File: src/rtl/uart_tx_engine.sv
// FIFO-buffered UART transmitter with an integrated baud counter and back-to-back framing.
// Define UART_TX_PARITY_EN to add a parity bit after the data bits.
module uart_tx_engine #(
    parameter int unsigned DATA_BITS    = 8,
    parameter int unsigned CLKS_PER_BIT = 16,
    parameter int unsigned STOP_BITS    = 1,
    parameter int unsigned FIFO_DEPTH   = 8
) (
    input  logic                               clk,
    input  logic                               rst,
    input  logic [DATA_BITS-1:0]               wr_data,
    input  logic                               wr_valid,
    output logic                               wr_ready,
    input  logic                               parity_odd,
    output logic                               tx,
    output logic                               busy,
    output logic                               tx_done,
    output logic                               fifo_full,
    output logic                               fifo_empty,
    output logic [$clog2(FIFO_DEPTH+1)-1:0]    fifo_count
);
    localparam int unsigned PTR_W  = $clog2(FIFO_DEPTH);
    localparam int unsigned CNT_W  = $clog2(FIFO_DEPTH + 1);
    localparam int unsigned BAUD_W = $clog2(CLKS_PER_BIT);
    localparam int unsigned IDX_W  = $clog2(DATA_BITS);

    localparam logic [BAUD_W-1:0] BAUD_LAST = BAUD_W'(CLKS_PER_BIT - 1);
    localparam logic [BAUD_W-1:0] BAUD_PRE  = BAUD_W'(CLKS_PER_BIT - 2);
    localparam logic [IDX_W-1:0]  DATA_LAST = IDX_W'(DATA_BITS - 1);
    localparam logic [IDX_W-1:0]  STOP_LAST = IDX_W'(STOP_BITS - 1);
    localparam logic [CNT_W-1:0]  DEPTH_C   = CNT_W'(FIFO_DEPTH);

    typedef enum logic [2:0] {
        IDLE,
        START,
        DATA,
`ifdef UART_TX_PARITY_EN
        PARITY,
`endif
        STOP
    } state_e;

    state_e                state_q;
    logic [DATA_BITS-1:0]  sreg_q;
    logic [BAUD_W-1:0]     baud_q;
    logic [IDX_W-1:0]      idx_q;
    logic                  tx_q;
    logic                  done_q;
    logic [DATA_BITS-1:0]  mem_q [FIFO_DEPTH];
    logic [PTR_W-1:0]      wr_ptr_q;
    logic [PTR_W-1:0]      rd_ptr_q;
    logic [CNT_W-1:0]      count_q;
    logic [CNT_W-1:0]      count_d;
    logic                  bit_end;
    logic                  stop_end;
    logic                  push;
    logic                  pop;

    assign fifo_full  = (count_q == DEPTH_C);
    assign fifo_empty = (count_q == '0);
    assign wr_ready   = !fifo_full;
    assign fifo_count = count_q;
    assign busy       = (state_q != IDLE);
    assign tx         = tx_q;
    assign tx_done    = done_q;

    assign bit_end  = (baud_q == BAUD_LAST);
    assign stop_end = (state_q == STOP) && bit_end && (idx_q == STOP_LAST);
    assign push     = wr_valid && !fifo_full;
    // The last stop cycle reloads directly so consecutive frames have no idle gap.
    assign pop      = !fifo_empty && ((state_q == IDLE) || stop_end);

    always_comb begin
        count_d = count_q;
        if (push && !pop) begin
            count_d = count_q + CNT_W'(1);
        end else if (pop && !push) begin
            count_d = count_q - CNT_W'(1);
        end
    end

    always_ff @(posedge clk or posedge rst) begin
        if (rst) begin
            wr_ptr_q <= '0;
            rd_ptr_q <= '0;
            count_q  <= '0;
        end else begin
            if (push) wr_ptr_q <= wr_ptr_q + PTR_W'(1);
            if (pop)  rd_ptr_q <= rd_ptr_q + PTR_W'(1);
            count_q <= count_d;
        end
    end

    always_ff @(posedge clk) begin
        if (push) mem_q[wr_ptr_q] <= wr_data;
    end

`ifdef UART_TX_PARITY_EN
    logic par_q;
`else
    logic unused_parity_odd;
    assign unused_parity_odd = parity_odd;
`endif

    always_ff @(posedge clk or posedge rst) begin
        if (rst) begin
            state_q <= IDLE;
            sreg_q  <= '0;
            baud_q  <= '0;
            idx_q   <= '0;
            tx_q    <= 1'b1;
            done_q  <= 1'b0;
`ifdef UART_TX_PARITY_EN
            par_q   <= 1'b0;
`endif
        end else begin
            done_q <= 1'b0;
            baud_q <= bit_end ? '0 : baud_q + BAUD_W'(1);
            if (pop) begin
                state_q <= START;
                sreg_q  <= mem_q[rd_ptr_q];
                baud_q  <= '0;
                idx_q   <= '0;
                tx_q    <= 1'b0;
`ifdef UART_TX_PARITY_EN
                par_q   <= (^mem_q[rd_ptr_q]) ^ parity_odd;
`endif
            end else begin
                case (state_q)
                    IDLE: begin
                        baud_q <= '0;
                        tx_q   <= 1'b1;
                    end
                    START: begin
                        if (bit_end) begin
                            state_q <= DATA;
                            tx_q    <= sreg_q[0];
                        end
                    end
                    DATA: begin
                        if (bit_end) begin
                            if (idx_q == DATA_LAST) begin
                                idx_q <= '0;
`ifdef UART_TX_PARITY_EN
                                state_q <= PARITY;
                                tx_q    <= par_q;
`else
                                state_q <= STOP;
                                tx_q    <= 1'b1;
`endif
                            end else begin
                                idx_q  <= idx_q + IDX_W'(1);
                                sreg_q <= sreg_q >> 1;
                                tx_q   <= sreg_q[1];
                            end
                        end
                    end
`ifdef UART_TX_PARITY_EN
                    PARITY: begin
                        if (bit_end) begin
                            state_q <= STOP;
                            tx_q    <= 1'b1;
                        end
                    end
`endif
                    STOP: begin
                        if (bit_end) begin
                            if (idx_q == STOP_LAST) state_q <= IDLE;
                            else                    idx_q   <= idx_q + IDX_W'(1);
                        end
                        // Registered strobe: raise it one cycle early so it lands on the final stop cycle.
                        if ((baud_q == BAUD_PRE) && (idx_q == STOP_LAST)) done_q <= 1'b1;
                    end
                    default: state_q <= IDLE;
                endcase
            end
        end
    end
endmodule

File: config.mk
export PLATFORM = ihp-sg13g2
export DESIGN_NAME = uart_tx_engine
export DESIGN_NICKNAME = d
export VERILOG_FILES = /design/src/rtl/uart_tx_engine.sv
export SDC_FILE = /design/constraint.sdc
export NUM_CORES = 1
export LEC_CHECK = 0
export CAP_MARGIN = 20
export CORE_MARGIN = 20
export CORE_UTILIZATION = 42
export DETAILED_ROUTE_END_ITERATION = 10
export DONT_BUFFER_PORTS = 1
export HOLD_SLACK_MARGIN = 0.15
export PLACE_DENSITY = 0.71
export SYNTH_ARGS = -nofsm -noshare
export SYNTH_HDL_FRONTEND = slang
export SYNTH_SLANG_ARGS = --single-unit
File: constraint.sdc
create_clock -name clk -period 1.7 [get_ports clk]
set_clock_uncertainty 0.05 [all_clocks]
set_input_delay 0.17 -clock clk [delete_from_list [all_inputs] [get_ports clk]]
set_output_delay 0.17 -clock clk [all_outputs]
set_load 0.02 [all_outputs]
File: ihp-sg13g2_excerpts/config.mk
# From ihp-sg13g2/config.mk (excerpt)
# The design's config.mk overrides what is set with ?=.
export DONT_USE_CELLS += \
sg13g2_lgcp_1 \
sg13g2_sighold \
sg13g2_slgcp_1 \
sg13g2_dfrbp_2
export IO_PLACER_V ?= Metal2
export IO_PLACER_H ?= Metal3
export MIN_ROUTING_LAYER    ?= Metal2
export MAX_ROUTING_LAYER    ?= Metal5
File: ihp-sg13g2_excerpts/tech.lef
# From ihp-sg13g2/lef/sg13g2_tech.lef (excerpt)
LAYER Metal2
  TYPE ROUTING ;
  DIRECTION VERTICAL ;
  PITCH 0.48 ;
  WIDTH 0.20 ;
END Metal2
LAYER Metal3
  TYPE ROUTING ;
  DIRECTION HORIZONTAL ;
  PITCH 0.42 ;
  WIDTH 0.20 ;
END Metal3
LAYER Metal4
  TYPE ROUTING ;
  DIRECTION VERTICAL ;
  PITCH 0.48 ;
  WIDTH 0.20 ;
END Metal4
LAYER Metal5
  TYPE ROUTING ;
  DIRECTION HORIZONTAL ;
  PITCH 0.42 ;
  WIDTH 0.20 ;
END Metal5
# From ihp-sg13g2/lef/sg13g2_stdcell.lef (excerpt)
SITE CoreSite
  CLASS CORE ;
  SIZE 0.48 BY 3.78 ;
END CoreSite
File: ihp-sg13g2_excerpts/setRC.tcl
# From ihp-sg13g2/setRC.tcl (excerpt)
# Resistance in kohm and capacitance in pF, per um of wire. Final timing uses extracted values instead.
set_layer_rc -layer Metal2 -resistance 2.53519E-03 -capacitance 1.69121E-04
set_layer_rc -layer Metal3 -resistance 1.54329E-03 -capacitance 1.82832E-04
set_layer_rc -layer Metal4 -resistance 6.31424E-04 -capacitance 1.66454E-04
set_layer_rc -layer Metal5 -resistance 6.84051E-04 -capacitance 8.57431E-05
set_wire_rc -signal -resistance 2.07259E-03 -capacitance 1.73072E-04
set_wire_rc -clock -resistance 2.48603E-03 -capacitance 1.44812E-04
File: ihp-sg13g2_excerpts/cells.lib
/* Parts of the Liberty data used for synthesis and timing (excerpt, values as in the source). It
   holds, for a selection of cell families, the type with the most instances after synthesis. Some
   cells of the worst setup path after layout are included. Delay tables are given for some arcs of
   that path, cut to the rows and columns near its slews and loads. Where several tables fit an
   arc's edges, the slowest sets its delay; tables that set no delay on this path are left out.
   Other cells, attributes and tables are omitted. */
/* ihp-sg13g2/lib/sg13g2_stdcell_typ_1p20V_25C.lib */
library (sg13g2_stdcell_typ_1p20V_25C) {
  delay_model : table_lookup;
  capacitive_load_unit (1,pf);
  leakage_power_unit : "1pW";
  time_unit : "1ns";
  voltage_unit : "1V";
  input_threshold_pct_fall : 50;
  input_threshold_pct_rise : 50;
  nom_temperature : 25;
  nom_voltage : 1.2;
  output_threshold_pct_fall : 50;
  output_threshold_pct_rise : 50;
  slew_lower_threshold_pct_fall : 20;
  slew_lower_threshold_pct_rise : 20;
  slew_upper_threshold_pct_fall : 80;
  slew_upper_threshold_pct_rise : 80;
  operating_conditions (sg13g2_stdcell_typ_1p20V_25C) {
    process : 1;
    temperature : 25;
    voltage : 1.2;
  }
  lu_table_template (TIMING_DELAY_7x7ds1) {
    variable_1 : input_net_transition;
    variable_2 : total_output_net_capacitance;
  }
  cell (sg13g2_a21oi_2) {
    area : 14.5152;
    pin (Y) {
      direction : "output";
      function : "!((A1*A2)+B1)";
      timing () {
        related_pin : "A2";
        timing_sense : negative_unate;
        timing_type : combinational;
        cell_rise (TIMING_DELAY_7x7ds1) {
          index_1 ("0.0966, 0.174, 0.3294, 0.6408");
          index_2 ("0.001, 0.0468, 0.078");
          values ( \
            "0.0785486, 0.218856, 0.309313", \
            "0.0945351, 0.246691, 0.338073", \
            "0.115043, 0.29586, 0.39299", \
            "0.139365, 0.374467, 0.487033" \
          );
        }
      }
    }
    pin (A1) {
      direction : "input";
      capacitance : 0.00581304;
      rise_capacitance : 0.00575811;
      fall_capacitance : 0.00586796;
    }
    pin (A2) {
      direction : "input";
      capacitance : 0.00608028;
      rise_capacitance : 0.00617136;
      fall_capacitance : 0.0059892;
    }
    pin (B1) {
      direction : "input";
      capacitance : 0.00564011;
      rise_capacitance : 0.00578165;
      fall_capacitance : 0.00549856;
    }
  }
  cell (sg13g2_and4_1) {
    area : 14.5152;
    pin (X) {
      direction : "output";
      function : "(A*B*C*D)";
      timing () {
        related_pin : "C";
        timing_sense : positive_unate;
        timing_type : combinational;
        cell_rise (TIMING_DELAY_7x7ds1) {
          index_1 ("0.0186, 0.0966, 0.174, 0.3294");
          index_2 ("0.001, 0.0234, 0.039");
          values ( \
            "0.135677, 0.218892, 0.264012", \
            "0.163985, 0.247489, 0.292928", \
            "0.185561, 0.270213, 0.315775", \
            "0.219531, 0.307341, 0.353256" \
          );
        }
      }
    }
    pin (A) {
      direction : "input";
      capacitance : 0.00236977;
      rise_capacitance : 0.0023564;
      fall_capacitance : 0.00238314;
    }
    pin (B) {
      direction : "input";
      capacitance : 0.00249579;
      rise_capacitance : 0.00253026;
      fall_capacitance : 0.00246131;
    }
    pin (C) {
      direction : "input";
      capacitance : 0.00249119;
      rise_capacitance : 0.00253497;
      fall_capacitance : 0.00244741;
    }
    pin (D) {
      direction : "input";
      capacitance : 0.00249915;
      rise_capacitance : 0.00255237;
      fall_capacitance : 0.00244592;
    }
  }
  cell (sg13g2_buf_1) {
    area : 7.2576;
    pin (X) {
      direction : "output";
      function : "A";
      timing () {
        related_pin : "A";
        timing_sense : positive_unate;
        timing_type : combinational;
        cell_rise (TIMING_DELAY_7x7ds1) {
          index_1 ("0.0966, 0.174, 0.3294, 0.6408");
          index_2 ("0.001, 0.0234, 0.039");
          values ( \
            "0.0829743, 0.149228, 0.192875", \
            "0.103788, 0.170779, 0.214343", \
            "0.132908, 0.202704, 0.246186", \
            "0.172056, 0.249008, 0.292117" \
          );
        }
      }
    }
    pin (A) {
      direction : "input";
      capacitance : 0.00226339;
      rise_capacitance : 0.00229273;
      fall_capacitance : 0.00223405;
    }
  }
  cell (sg13g2_dfrbpq_1) {
    area : 48.9888;
    cell_leakage_power : 510.516;
    pin (Q) {
      direction : "output";
      function : "IQ";
      timing () {
        related_pin : "CLK";
        timing_sense : non_unate;
        timing_type : rising_edge;
        cell_rise (TIMING_DELAY_7x7ds1) {
          index_1 ("0.0186, 0.0966");
          index_2 ("0.0234, 0.039");
          values ( \
            "0.221556, 0.264872", \
            "0.259702, 0.303134" \
          );
        }
      }
    }
    pin (CLK) {
      direction : "input";
      capacitance : 0.00276968;
      rise_capacitance : 0.00296935;
      fall_capacitance : 0.00253673;
    }
    pin (D) {
      direction : "input";
      capacitance : 0.00141962;
      rise_capacitance : 0.00140953;
      fall_capacitance : 0.00142972;
    }
    pin (RESET_B) {
      direction : "input";
      capacitance : 0.00508666;
      rise_capacitance : 0.00509659;
      fall_capacitance : 0.00507838;
    }
    ff (IQ,IQN) {
      clear : "RESET_B'";
      clocked_on : "CLK";
      next_state : "D";
    }
  }
  cell (sg13g2_inv_1) {
    area : 5.4432;
    cell_leakage_power : 63.0032;
    pin (Y) {
      direction : "output";
      function : "!(A)";
    }
    pin (A) {
      direction : "input";
      capacitance : 0.00286745;
      rise_capacitance : 0.0029192;
      fall_capacitance : 0.00281571;
    }
  }
  cell (sg13g2_mux2_1) {
    area : 18.144;
    cell_leakage_power : 246.339;
    pin (X) {
      direction : "output";
      function : "(!S*A0)+(S*A1)";
    }
    pin (A0) {
      direction : "input";
      capacitance : 0.00278055;
      rise_capacitance : 0.00282301;
      fall_capacitance : 0.00273808;
    }
    pin (A1) {
      direction : "input";
      capacitance : 0.00288461;
      rise_capacitance : 0.0029269;
      fall_capacitance : 0.00284232;
    }
    pin (S) {
      direction : "input";
      capacitance : 0.00505031;
      rise_capacitance : 0.00509659;
      fall_capacitance : 0.00500403;
    }
  }
  cell (sg13g2_nand3_1) {
    area : 9.072;
    pin (Y) {
      direction : "output";
      function : "!(A*B*C)";
      timing () {
        related_pin : "C";
        timing_sense : negative_unate;
        timing_type : combinational;
        cell_fall (TIMING_DELAY_7x7ds1) {
          index_1 ("0.0186, 0.0966");
          index_2 ("0.001, 0.0234");
          values ( \
            "0.0571511, 0.192513", \
            "0.0828929, 0.223763" \
          );
        }
      }
    }
    pin (A) {
      direction : "input";
      capacitance : 0.00287977;
      rise_capacitance : 0.00291574;
      fall_capacitance : 0.0028438;
    }
    pin (B) {
      direction : "input";
      capacitance : 0.00300949;
      rise_capacitance : 0.00311491;
      fall_capacitance : 0.00290407;
    }
    pin (C) {
      direction : "input";
      capacitance : 0.00297917;
      rise_capacitance : 0.00310025;
      fall_capacitance : 0.00285809;
    }
  }
  cell (sg13g2_nor2_1) {
    area : 7.2576;
    cell_leakage_power : 82.9235;
    pin (Y) {
      direction : "output";
      function : "!(A+B)";
    }
    pin (A) {
      direction : "input";
      capacitance : 0.00304068;
      rise_capacitance : 0.00301218;
      fall_capacitance : 0.00306918;
    }
    pin (B) {
      direction : "input";
      capacitance : 0.00291906;
      rise_capacitance : 0.00299277;
      fall_capacitance : 0.00284534;
    }
  }
  cell (sg13g2_xnor2_1) {
    area : 14.5152;
    cell_leakage_power : 194.767;
    pin (Y) {
      direction : "output";
      function : "!(A^B)";
      timing () {
        related_pin : "B";
        timing_sense : positive_unate;
        timing_type : combinational;
        when : "A";
        cell_fall (TIMING_DELAY_7x7ds1) {
          index_1 ("0.0186, 0.0966, 0.174");
          index_2 ("0.001, 0.0234, 0.039");
          values ( \
            "0.0719399, 0.16319, 0.226812", \
            "0.103958, 0.197621, 0.261463", \
            "0.124748, 0.219568, 0.283388" \
          );
        }
      }
    }
    pin (A) {
      direction : "input";
      capacitance : 0.00562179;
      rise_capacitance : 0.00565498;
      fall_capacitance : 0.0055886;
    }
    pin (B) {
      direction : "input";
      capacitance : 0.00508831;
      rise_capacitance : 0.00510961;
      fall_capacitance : 0.00506701;
    }
  }
}
Cells and area after synthesis, for the excerpt's cell types
{"cell": "dfrbpq_1", "n": 93, "total_area_um2": 4556.0}
{"cell": "mux2_1", "n": 87, "total_area_um2": 1578.5}
{"cell": "nor2_1", "n": 14, "total_area_um2": 101.6}
{"cell": "inv_1", "n": 11, "total_area_um2": 59.9}
{"cell": "xnor2_1", "n": 10, "total_area_um2": 145.2}
{"cell": "nand3_1", "n": 5, "total_area_um2": 45.4}
{"cell": "buf_1", "n": 4, "total_area_um2": 29.0}
{"cell": "a21oi_2", "n": 2, "total_area_um2": 29.0}
{"cell": "and4_1", "n": 2, "total_area_um2": 29.0}
{"cell": "other types (22)", "n": 81, "total_area_um2": 1322.6}
{"cell": "all cells", "n": 309, "total_area_um2": 7896.2}

Cell delays on the worst setup path of the routed design
Extracted parasitics: loads include the wires, and delays are computed at the effective capacitance, not at the whole load.
{"block": "layout_path_start", "path_type": "reg2reg", "launch_clock_arrival_ns": 0.3315}
{"cell": "dfrbpq_1", "pins": "CLK to Q", "edge_in_out": "rise to rise", "wire_delay_in_ns": 0.0000, "input_transition_ns": 0.0336, "output_load_pF": 0.0290, "arc_delay_ns": 0.2444}
{"cell": "and4_1", "pins": "C to X", "edge_in_out": "rise to rise", "wire_delay_in_ns": 0.0004, "input_transition_ns": 0.1235, "output_load_pF": 0.0169, "arc_delay_ns": 0.2308}
{"cell": "nand4_1", "pins": "B to Y", "edge_in_out": "rise to fall", "wire_delay_in_ns": 0.0001, "input_transition_ns": 0.0915, "output_load_pF": 0.0195, "arc_delay_ns": 0.2466}
{"cell": "a21oi_2", "pins": "A2 to Y", "edge_in_out": "fall to rise", "wire_delay_in_ns": 0.0004, "input_transition_ns": 0.2444, "output_load_pF": 0.0520, "arc_delay_ns": 0.2839}
{"cell": "buf_1", "pins": "A to X", "edge_in_out": "rise to rise", "wire_delay_in_ns": 0.0016, "input_transition_ns": 0.2469, "output_load_pF": 0.0136, "arc_delay_ns": 0.1557}
{"cell": "nand3_1", "pins": "C to Y", "edge_in_out": "rise to fall", "wire_delay_in_ns": 0.0001, "input_transition_ns": 0.0679, "output_load_pF": 0.0063, "arc_delay_ns": 0.1064}
{"cell": "xnor2_1", "pins": "B to Y", "edge_in_out": "fall to fall", "wire_delay_in_ns": 0.0000, "input_transition_ns": 0.0962, "output_load_pF": 0.0030, "arc_delay_ns": 0.1120}
{"block": "layout_capture", "t_arrival_ns": 1.7140, "required_ns": 1.8532, "path_slack_ns": 0.1392}

==> tab_implementation.tex <==
\begin{tabular}{lr}
\hline
Metric & Value \\
\hline
\multicolumn{2}{l}{\textbf{Critical path}} \\
Top cell family by delay on the critical path & simple AND/OR/NAND/NOR gates \\
Worst path slowest cell & a21oi\_2 \\
Data required time of the worst path & roughly 1900 ps \\
Buffers and inverters on the worst path & 1 \\
Sort of element at the end of the critical path & flop \\
Worst-path maximum fanout & 8 \\
Delay contributed by the slowest stage of the critical path & 280 ps \\
Setup crit start kind & flop \\
Crit path arrival time & roughly 1700 ps \\
Critical-path cell list & and4\_1 -> nand4\_1 -> a21oi\_2 -> buf\_1 -> nand3\_1 -> xnor2\_1 \\
Type of the worst setup path & reg -> reg \\
\multicolumn{2}{l}{\textbf{Synth}} \\
Cell variety after synth & 31 \\
Main synth FF type & dfrbpq\_1 \\
Synthesis warning total & 1 \\
Area leader, netlist & dfrbpq\_1 \\
Top cells by count, synth & 93 x dfrbpq\_1, 87 x mux2\_1, 16 x mux4\_1, 14 x nor2\_1, 11 x inv\_1 \\
Most common cell in the synthesized netlist & dfrbpq\_1 \\
Post-Syn Area & approximately 0.0079 mm2 \\
Area fraction of the dominant cell type after synthesis & 57.7\% \\
Synthesized area per cell & approximately 26 um2 \\
Instance count of the mapped netlist & just over 300 \\
Seq cells post-synth & 93 \\
Top cells by area, synth & dfrbpq\_1 58\%, mux2\_1 20\%, mux4\_1 7.7\% \\
Sequential-to-total area share from yosys stat & between 50\% and 60\% \\
\multicolumn{2}{l}{\textbf{GRT}} \\
Residual overflow from global routing & 0 \\
Wire length of the first global-routing pass & around 18 mm \\
Largest net degree at the start of global routing & 17 \\
Number of global-route vias before repair & between 2,000 and 3,000 \\
Antenna violations before repair & 0 \\
Total global routing track utilization & around 5.1\% \\
\multicolumn{2}{l}{\textbf{Cells and area}} \\
Footprint of the multi-input gates & approximately 0.0031 mm2 \\
Share of cells above drive strength 1 & roughly 8.7\% \\
Number of antenna repair diodes & 0 \\
Area taken by flip-flops and latches & approximately 0.0046 mm2 \\
Number of standard cells in the layout, taps in and fillers out & 413 \\
Count of filler cells inserted in the layout & 978 \\
Final \#Nets & $\sim$420 \\
Utilization after layout & 49.6\% \\
Area growth from synthesis to final layout & 13.6\% \\
\multicolumn{2}{l}{\textbf{Floorplan}} \\
Tapcells & 0 \\
Site Rows & 35 \\
Die Height & 177 um \\
Initial core utilization & a little over two fifths \\
Overall die width & about 180 um \\
Area of the placeable core & around 0.018 mm2 \\
Number of placed I/O pins & 22 \\
Floorplan die area & about 0.031 mm2 \\
\multicolumn{2}{l}{\textbf{Clock network}} \\
Number of gates resized after CTS & 0 \\
CTS tree & done \\
Clock transition time at the flip-flop clock pins of the worst setup and hold paths & roughly 30 ps \\
Number of sinks driven by the clock tree & 93 \\
Clock latency on the worst-skew pair & 330 ps \\
Largest buffer count on any clock path & 2 \\
Library cell used as clock root buffer & buf\_4 \\
TritonCTS buffer count & 17 \\
Maximum level of the CTS H-tree & 4 \\
\multicolumn{2}{l}{\textbf{Placed design}} \\
Count of buffers inserted at the top-level ports & 0 \\
Count of placed standard cells including taps & about 380 \\
Routability Congestion & around 0.47 \\
Detail Placement HPWL & roughly 7.8 mm \\
\multicolumn{2}{l}{\textbf{Outcome}} \\
Run status & finished with violations \\
Failing checks & max-fanout violations \\
\multicolumn{2}{l}{\textbf{STA}} \\
Peak Freq & 641 MHz \\
Final total negative setup slack & 0 ps \\
Pins over their fanout limit & 1 \\
Worst slew pin tran & 650 ps \\
Count of endpoints failing setup in the final report & 0 \\
Final slew viol count & 0 \\
Worst slew margin & 74.1\% \\
Unrepaired setup endpoints after global routing & false \\
Fin. Hold Viols & 0 \\
Final critical path time including I/O delays and setup & roughly 1600 ps \\
Fin crit share & between 90\% and 100\% \\
\multicolumn{2}{l}{\textbf{Routing}} \\
Length of routed Metal4 wiring & roughly 33 um \\
Final routed DRC violation total & 0 \\
Metal3 wire length & approximately 4.6 mm \\
Routed wirelength normalized by instance count & about 27 um \\
DR pass1 iterations & 4 \\
Via count & about 2,500 \\
Total routed wire length on the Metal2 layer & between 6 and 7 mm \\
Iteration-0 DRC Markers & 60 \\
Vias per std cell & a little over 6 \\
Wire length reported by the detailed router & 11.1 mm \\
Antenna-violating nets left & 0 \\
\multicolumn{2}{l}{\textbf{Run}} \\
Max-cap violations & 0 \\
\multicolumn{2}{l}{\textbf{Power}} \\
Peak supply drop & 0.0121 V \\
Power density relative to cell area & roughly 920 mW/mm2 \\
Pleak & 628 nW \\
\multicolumn{2}{l}{\textbf{Min path}} \\
Worst hold path type & reg -> reg \\
\hline
\end{tabular}
state kept, by name, summed over array words and instances, names as in the netlist:
name and cells:
mem_q 64, sreg_q 8, baud_q 4, fifo_count 4
idx_q 3, rd_ptr_q 3, wr_ptr_q 3, state_q 2
tx 1, tx_done 1
final timing paths:
kind                            cells after the start                   from                      end  slack, ps
worst max-delay path                                6    baud_q[0]$_DFF_PP0_  rd_ptr_q[2]$_DFFE_PP0P_        140
worst min-delay path                                2  sreg_q[7]$_DFFE_PP0P_    sreg_q[7]$_DFFE_PP0P_        260
worst max register to register                      6    baud_q[0]$_DFF_PP0_  rd_ptr_q[2]$_DFFE_PP0P_        140
worst min register to register                      2  sreg_q[7]$_DFFE_PP0P_    sreg_q[7]$_DFFE_PP0P_        260
max in group asynchronous                           4                    rst     idx_q[1]$_DFFE_PP0P_        780
min in group asynchronous                           2                    rst  wr_ptr_q[1]$_DFFE_PP0P_        400
logic make-up after synthesis:
group,count (synthesis),synth area share [%]
AND/OR/NAND/NOR,55,6.55
flip-flops,93,57.7
multiplexers,104,28.0
AO/OA/AOI/OAI,17,2.27
buffers and inverters,24,2.67
XOR/XNOR,15,2.76
other,1,0.0919
layout make-up:
type,instances,area share [%]
repair buffers,34,4.00
inverters,11,0.667
multi-input cells,191,34.8
clock inverters,3,0.182
clock buffers,17,4.37
flip-flops and latches,93,50.8
tie cells,64,5.18
timing repair:
action | in CTS | in global routing
hold buffers | 10 | 0
endpoints found under the hold margin | 73 | 0
endpoints found under the setup margin | 0 | 0
setup buffers | 0 | 0
routing by layer:
metal / vias to the layer above / part of all wire [%] / track usage (%)
Metal3: 12 / 42 / 7.87
Metal5: - / 0 / 0
Metal4: 0 / 0.30 / 0
Metal2: 1141 / 58 / 13.0
Metal1: 1346 / - / -
power by group:
group          total [mW]  internal, mW  switching [mW]
sequential           4.82          4.40           0.423
combinational        2.20          1.39           0.815
clock                1.23         0.714           0.510
total                8.25          6.50            1.75
stage by stage:
step / hold WS [ps] / setup slack (ps) / power, mW / cell area, um2
2_1_floorplan: 222 / 460 / 6.60 / 8350
3_3_place_gp: 232 / 176 / 6.99 / 8400
3_5_place_dp: 249 / 151 / 7.05 / 8400
4_1_cts: 261 / 132 / 8.32 / 8970
5_1_grt: 277 / 6.05 / 8.65 / 8970
6_report: 256 / 139 / 8.25 / 8970
worst register-to-register path, stage delays in order (launching register included):
cell and delay (ps):
dfrbpq_1 240, and4_1 230, nand4_1 250, a21oi_2 280, buf_1 160, nand3_1 110, xnor2_1 110
cells in the final DEF (no fill, tap or decap), types with 2 or more instances in the layout:
master         netlist  routed
a21oi_1              4       4
a21oi_2              2       2
a221oi_1             2       2
a22oi_1              2       2
and2_1               7       7
and4_1               2       2
buf_1                4      15
buf_2                5       8
buf_4                2       2
buf_8                2      16
dfrbpq_1            93      93
dlygate4sd3_1        0      10
inv_1               11      14
mux2_1              87      87
mux4_1              16      16
nand2_1              8       8
nand3_1              5       5
nand4_1              3       3
nor2_1              14      14
nor2b_1              4       4
nor3_2               4       4
o21ai_1              7       7
or2_1                3       3
tiehi                1      64
xnor2_1             10      10
xor2_1               5       5
No activity file was read; power rests on OpenSTA's default activity.
